[src/rtl/lsu_ctrl_if.sv]
// Data-memory port of the load/store unit: request/grant/response handshake
// plus the address, byte-enable and data buses.
interface lsu_ctrl_if;
  logic        mem_req;
  logic        mem_we;
  logic [31:0] mem_addr;
  logic [3:0]  mem_be;
  logic [31:0] mem_wdata;
  logic        mem_gnt;
  logic        mem_rvalid;
  logic [31:0] mem_rdata;

  modport master (
    output mem_req, mem_we, mem_addr, mem_be, mem_wdata,
    input  mem_gnt, mem_rvalid, mem_rdata
  );

  modport slave (
    input  mem_req, mem_we, mem_addr, mem_be, mem_wdata,
    output mem_gnt, mem_rvalid, mem_rdata
  );
endinterface

[src/rtl/lsu_ctrl.sv]
// Load/store unit controller: memory handshake, byte lanes, load extension.
// Define LSU_MISALIGN_TRAP_EN to trap misaligned accesses instead of aligning them.
module lsu_ctrl (
  input  logic        clk,
  input  logic        rst,
  input  logic        start,
  input  logic [5:0]  alucode,
  input  logic [31:0] addr,
  input  logic [31:0] wdata,
  output logic        busy,
  output logic        done,
  output logic [31:0] rdata,
  output logic        misaligned,
  lsu_ctrl_if.master  mem
);

  localparam logic [5:0] ALU_LB  = 6'h10;
  localparam logic [5:0] ALU_LH  = 6'h11;
  localparam logic [5:0] ALU_LW  = 6'h12;
  localparam logic [5:0] ALU_LBU = 6'h13;
  localparam logic [5:0] ALU_LHU = 6'h14;
  localparam logic [5:0] ALU_SB  = 6'h15;
  localparam logic [5:0] ALU_SH  = 6'h16;
  localparam logic [5:0] ALU_SW  = 6'h17;

  typedef enum logic [1:0] {IDLE, REQ, WAIT, DONE} state_t;
  typedef enum logic [1:0] {SZ_B, SZ_H, SZ_W} size_t;

  state_t      state_q, state_d;
  size_t       size_in, size_q;
  logic        is_mem, is_store, is_uns;
  logic        store_q, uns_q;
  logic [1:0]  off_d, off_q;
  logic [3:0]  be_d, be_q;
  logic [31:0] wdata_d, wdata_q;
  logic [31:0] maddr_q, rdata_q, ext_data;
  logic [7:0]  byte_sel;
  logic [15:0] half_sel;
  logic        accept, capture;
`ifdef LSU_MISALIGN_TRAP_EN
  logic        mis_now, mis_q;
`endif

  always_comb begin
    is_mem   = 1'b1;
    is_store = 1'b0;
    is_uns   = 1'b0;
    size_in  = SZ_W;
    case (alucode)
      ALU_LB:  size_in = SZ_B;
      ALU_LH:  size_in = SZ_H;
      ALU_LW:  size_in = SZ_W;
      ALU_LBU: begin size_in = SZ_B; is_uns = 1'b1; end
      ALU_LHU: begin size_in = SZ_H; is_uns = 1'b1; end
      ALU_SB:  begin size_in = SZ_B; is_store = 1'b1; end
      ALU_SH:  begin size_in = SZ_H; is_store = 1'b1; end
      ALU_SW:  is_store = 1'b1;
      default: is_mem = 1'b0;
    endcase
  end

  // Without the trap, offending low address bits snap to the natural boundary
  // before lane selection, so the access proceeds as an aligned one.
  always_comb begin
    off_d   = addr[1:0];
    be_d    = 4'hF;
    wdata_d = wdata;
    case (size_in)
      SZ_B: begin
        be_d    = 4'b0001 << addr[1:0];
        wdata_d = {4{wdata[7:0]}};
      end
      SZ_H: begin
`ifndef LSU_MISALIGN_TRAP_EN
        off_d[0] = 1'b0;
`endif
        be_d    = 4'b0011 << {off_d[1], 1'b0};
        wdata_d = {2{wdata[15:0]}};
      end
      default: begin
`ifndef LSU_MISALIGN_TRAP_EN
        off_d = 2'b00;
`endif
      end
    endcase
  end

`ifdef LSU_MISALIGN_TRAP_EN
  assign mis_now = ((size_in == SZ_H) && addr[0]) ||
                   ((size_in == SZ_W) && (addr[1:0] != 2'b00));
`endif

  always_comb begin
    state_d = state_q;
    accept  = 1'b0;
    capture = 1'b0;
    case (state_q)
      IDLE: if (start && is_mem) begin
        accept = 1'b1;
`ifdef LSU_MISALIGN_TRAP_EN
        state_d = mis_now ? DONE : REQ;
`else
        state_d = REQ;
`endif
      end
      REQ: if (mem.mem_gnt) begin
        if (store_q) begin
          state_d = DONE;
        end else if (mem.mem_rvalid) begin
          capture = 1'b1;
          state_d = DONE;
        end else begin
          state_d = WAIT;
        end
      end
      WAIT: if (mem.mem_rvalid) begin
        capture = 1'b1;
        state_d = DONE;
      end
      DONE:    state_d = IDLE;
      default: state_d = IDLE;
    endcase
  end

  always_comb begin
    byte_sel = '0;
    ext_data = mem.mem_rdata;
    case (off_q)
      2'd0: byte_sel = mem.mem_rdata[7:0];
      2'd1: byte_sel = mem.mem_rdata[15:8];
      2'd2: byte_sel = mem.mem_rdata[23:16];
      default: byte_sel = mem.mem_rdata[31:24];
    endcase
    half_sel = off_q[1] ? mem.mem_rdata[31:16] : mem.mem_rdata[15:0];
    case (size_q)
      SZ_B: ext_data = uns_q ? {24'h0, byte_sel} : {{24{byte_sel[7]}}, byte_sel};
      SZ_H: ext_data = uns_q ? {16'h0, half_sel} : {{16{half_sel[15]}}, half_sel};
      default: ext_data = mem.mem_rdata;
    endcase
  end

  always_ff @(posedge clk or posedge rst) begin
    if (rst) begin
      state_q <= IDLE;
      size_q  <= SZ_B;
      store_q <= 1'b0;
      uns_q   <= 1'b0;
      off_q   <= '0;
      be_q    <= '0;
      wdata_q <= '0;
      maddr_q <= '0;
      rdata_q <= '0;
`ifdef LSU_MISALIGN_TRAP_EN
      mis_q   <= 1'b0;
`endif
    end else begin
      state_q <= state_d;
      if (accept) begin
        size_q  <= size_in;
        store_q <= is_store;
        uns_q   <= is_uns;
        off_q   <= off_d;
        be_q    <= be_d;
        wdata_q <= wdata_d;
        maddr_q <= {addr[31:2], 2'b00};
`ifdef LSU_MISALIGN_TRAP_EN
        mis_q   <= mis_now;
`endif
      end
      if (capture) rdata_q <= ext_data;
    end
  end

  assign busy          = (state_q != IDLE);
  assign done          = (state_q == DONE);
  assign rdata         = rdata_q;
`ifdef LSU_MISALIGN_TRAP_EN
  assign misaligned    = (state_q == DONE) && mis_q;
`else
  assign misaligned    = 1'b0;
`endif
  assign mem.mem_req   = (state_q == REQ);
  assign mem.mem_we    = (state_q == REQ) && store_q;
  assign mem.mem_addr  = maddr_q;
  assign mem.mem_be    = be_q;
  assign mem.mem_wdata = wdata_q;

endmodule

[src/flat_wrapper.sv]
// flat-port wrapper written by rule: the top's interface ports become plain ports
module lsu_ctrl_flat 
  (clk, rst, start, alucode, addr, wdata, busy, done, rdata, misaligned, mem_mem_req, mem_mem_we, mem_mem_addr, mem_mem_be, mem_mem_wdata, mem_mem_gnt, mem_mem_rvalid, mem_mem_rdata);
  lsu_ctrl_if mem_i ();
  input  logic clk;
  input  logic rst;
  input  logic start;
  input  logic [5:0] alucode;
  input  logic [31:0] addr;
  input  logic [31:0] wdata;
  output logic busy;
  output logic done;
  output logic [31:0] rdata;
  output logic misaligned;
  output wire logic [$bits(mem_i.mem_req)-1:0] mem_mem_req;
  output wire logic [$bits(mem_i.mem_we)-1:0] mem_mem_we;
  output wire logic [$bits(mem_i.mem_addr)-1:0] mem_mem_addr;
  output wire logic [$bits(mem_i.mem_be)-1:0] mem_mem_be;
  output wire logic [$bits(mem_i.mem_wdata)-1:0] mem_mem_wdata;
  input wire logic [$bits(mem_i.mem_gnt)-1:0] mem_mem_gnt;
  input wire logic [$bits(mem_i.mem_rvalid)-1:0] mem_mem_rvalid;
  input wire logic [$bits(mem_i.mem_rdata)-1:0] mem_mem_rdata;
  assign mem_mem_req = mem_i.mem_req;
  assign mem_mem_we = mem_i.mem_we;
  assign mem_mem_addr = mem_i.mem_addr;
  assign mem_mem_be = mem_i.mem_be;
  assign mem_mem_wdata = mem_i.mem_wdata;
  assign mem_i.mem_gnt = mem_mem_gnt;
  assign mem_i.mem_rvalid = mem_mem_rvalid;
  assign mem_i.mem_rdata = mem_mem_rdata;
  lsu_ctrl u_core (.clk(clk), .rst(rst), .start(start), .alucode(alucode), .addr(addr), .wdata(wdata), .busy(busy), .done(done), .rdata(rdata), .misaligned(misaligned), .mem(mem_i));
endmodule
[config.mk]
export PLATFORM = ihp-sg13g2
export DESIGN_NAME = lsu_ctrl_flat
export DESIGN_NICKNAME = d
export VERILOG_FILES = /design/src/rtl/lsu_ctrl_if.sv /design/src/rtl/lsu_ctrl.sv /design/src/flat_wrapper.sv
export SDC_FILE = /design/constraint.sdc
export NUM_CORES = 1
export LEC_CHECK = 0
export ABC_AREA = 1
export BUFFER_PORTS_ARGS = -buffer_cell sg13g2_buf_2
export CORE_ASPECT_RATIO = 0.75
export CORE_UTILIZATION = 42
export CTS_BUF_LIST = sg13g2_buf_4 sg13g2_buf_8
export DETAILED_ROUTE_END_ITERATION = 10
export PLACE_DENSITY = 0.78
export SLEW_MARGIN = 20
export SYNTH_ARGS = -nofsm -noshare
export SYNTH_HDL_FRONTEND = slang
export SYNTH_SLANG_ARGS = --single-unit
export TNS_END_PERCENT = 30
[constraint.sdc]
create_clock -name clk -period 2.9 [get_ports clk]
set_input_delay 0.145 -clock clk [delete_from_list [all_inputs] [get_ports clk]]
set_output_delay 0.145 -clock clk [all_outputs]
set_load 0.01 [all_outputs]
==> metrics.txt <==
Tapcell Cnt=0; Via density=between 5 and 6; Hold Startpoint=wdata[8]; antenna violations before repair=0; port bufs=approximately 210; FF-to-FF setup slack=approximately 1.3 ns; CTS tree=done; IO Count=between 200 and 250; routed len/inst=27.5 um; Yosys warnings=1; total power=~5.6 mW; Fmax=between 600 and 700 MHz; RSZ-0062 raised after global routing=false; die span in y=approximately 160 um; P_leak=685 nW; maximum vdd drop=~0.0078 V; # diodes=0; worst hold slack=~0.10 ns; CTS clk-pin slew, worst paths=~0.030 ns; via count=around 4,600; delay of the slowest critical-path stage=0.23 ns; Area after DPL=~11,000 um^2; failing checks=fanout limit; placed cells=around 810; most common cell after layout, fill and taps aside=buf_2; PD cells=approximately 470 nW/um^2; die area=between 30,000 and 40,000 um^2; Area Growth Syn to Fin=24.8%; CP max FO=8; Non-Filler Instances=a little over 800; CTS Buf Count=17; Global Route Usage Sum=under 10%; post_cts resized=0; final wirelength=22.8 mm; R2R Path Start=u_core.state_q[1]; Setup crit end kind=register; critical path's top delay family=buffers and inverters; number of global-route vias before repair=between 4,000 and 5,000; Final Max Tran Viols=0; largest net degree at the start of global routing=17; DRT iter0 DRCs=around 240; Setup crit start kind=register; site row count=33; most frequent CP cell=buf_1; dpl ws=between 1 and 1.5 ns; Worst slew margin=~87%; clk sinks=between 100 and 150; Post-DP HPWL=roughly 19 mm; share of layout cells above drive strength 1=28.5%; final core utilization=approximately 55%; Starting Density=~44%; Period minus WS final=1.63 ns; Initial DRT Pass Iterations=4; Metal3 WL=11.3 mm; first-pass GRT wire length=33.6 mm; register area share after synthesis=55.0%; worst-path cell chain=nor2_1 -> nand3_1 -> buf_1 -> buf_1 -> buf_1 -> buf_1 -> mux2_1; status=finished with violations; nets=about 930; WS Path Type=reg -> reg; worst setup margin=~1.3 ns; Fin. Hold Viols=0; post-CTS setup buffers=0; worst skew pair latency=approximately 0.23 ns; Setup crit start=u_core.state_q[1]; CP Buf/Inv Count=4; DRT antenna net count=0; clk buf depth=2; max-cap check violation count=0; Post-Synthesis Cells=approximately 570; H-tree depth=4; worst slew pin tran=about 0.34 ns; WP data required=3.01 ns; crit path DAT=about 1.7 ns; number of synthesized register bits=between 100 and 150; max-fanout violation count=1; synthesized cell area=between 9000 and 10,000 um^2; Die Wd=approximately 210 um; WL Metal4=around 350 um; Routability Congestion=between 0.6 and 0.7; CP max stage cell=buf_1; post-synthesis cell type count=27; part of the cycle the worst path needs=a little under three fifths; Setup Skew=about 0.0046 ns; Finish-stage setup viols=0; CTS root buf=buf_8; core footprint=around 22,000 um^2; setup TNS=0 ns; HP Class=in -> reg; dominant synthesized flop cell=dfrbpq_1; syn_area_per_cell=about 16 um^2; design area=about 12,000 um^2; # DRC=0; GR Overflow Total=0; cts hold-fix bufs=0; WL Metal2=between 10 and 15 mm; most frequent cells in the layout=buf_2, nand2_1, dfrbpq_1
## routing by layer
layer	GRT usage [%]	part of all wire [%]
Metal2	19.4	49
Metal3	15.7	49
Metal4	0	1.5
Metal5	0	0.13
## synthesized netlist by cell type, types with 6 or more instances
library cell    n  area [um^2]
nor2_1         27          196
buf_1          10         72.6
nand2b_1       17          154
inv_1          66          359
a21oi_1        45          408
nand3_1        22          200
buf_8           6          142
a221oi_1        7          102
nor3_1         10         90.7
o21ai_1        20          181
a22oi_1        37          401
nand2_1       110          798
nor2b_1        25          227
mux2_1         30          544
dfrbpq_1      106         5190
buf_2          12          109
## final timing paths
path,endpoint,cells after the start
worst max-delay path,u_core.mem.mem_addr[12],7
worst min-delay path,u_core.mem.mem_wdata[8],3
worst max register to register,u_core.mem.mem_addr[12],7
worst min register to register,u_core.mem.mem_wdata[19],2
max in group asynchronous,u_core.mem.mem_wdata[15],5
min in group asynchronous,u_core.mem.mem_addr[16],2
## worst register-to-register path, stage delays in order, from the launching register on
cell and delay [ns]:
dfrbpq_1 0.22, nor2_1 0.13, nand3_1 0.21, buf_1 0.19, buf_1 0.15, buf_1 0.20
buf_1 0.23, mux2_1 0.18
## kinds of logic after synthesis
kind of cell,after synthesis,share of synthesized area (%)
XOR/XNOR,1,0.154
flip-flops,106,55.0
other,1,0.0769
AND/OR/NAND/NOR,223,19.0
AO/OA/AOI/OAI,110,11.7
buffers and inverters,102,8.26
multiplexers,30,5.76
## final cells by class
cell class	instances	area, um^2
multi-input combinational	364	3460
timing repair buffer	264	2290
fill	1199	9770
clock inverter	6	32.7
tie	3	21.8
clock buffer	17	401
inverter	69	385
sequential	106	5190
## report_power, final
group / internal (mW) / switching, mW
logic: 0.756 / 0.852
registers: 2.92 / 0.260
clock network: 0.434 / 0.348
## sequential cells by signal, summed over array words and instances, names as in the netlist
| name | count |
|---|---|
| u_core.rdata | 32 |
| u_core.off_q | 2 |
| u_core.mem.mem_addr | 30 |
| u_core.mem.mem_wdata | 32 |
| u_core.uns_q | 1 |
| u_core.mem.mem_be | 4 |
| u_core.store_q | 1 |
| u_core.state_q | 2 |
| u_core.size_q | 2 |
Power figures use the tool's default switching activity.
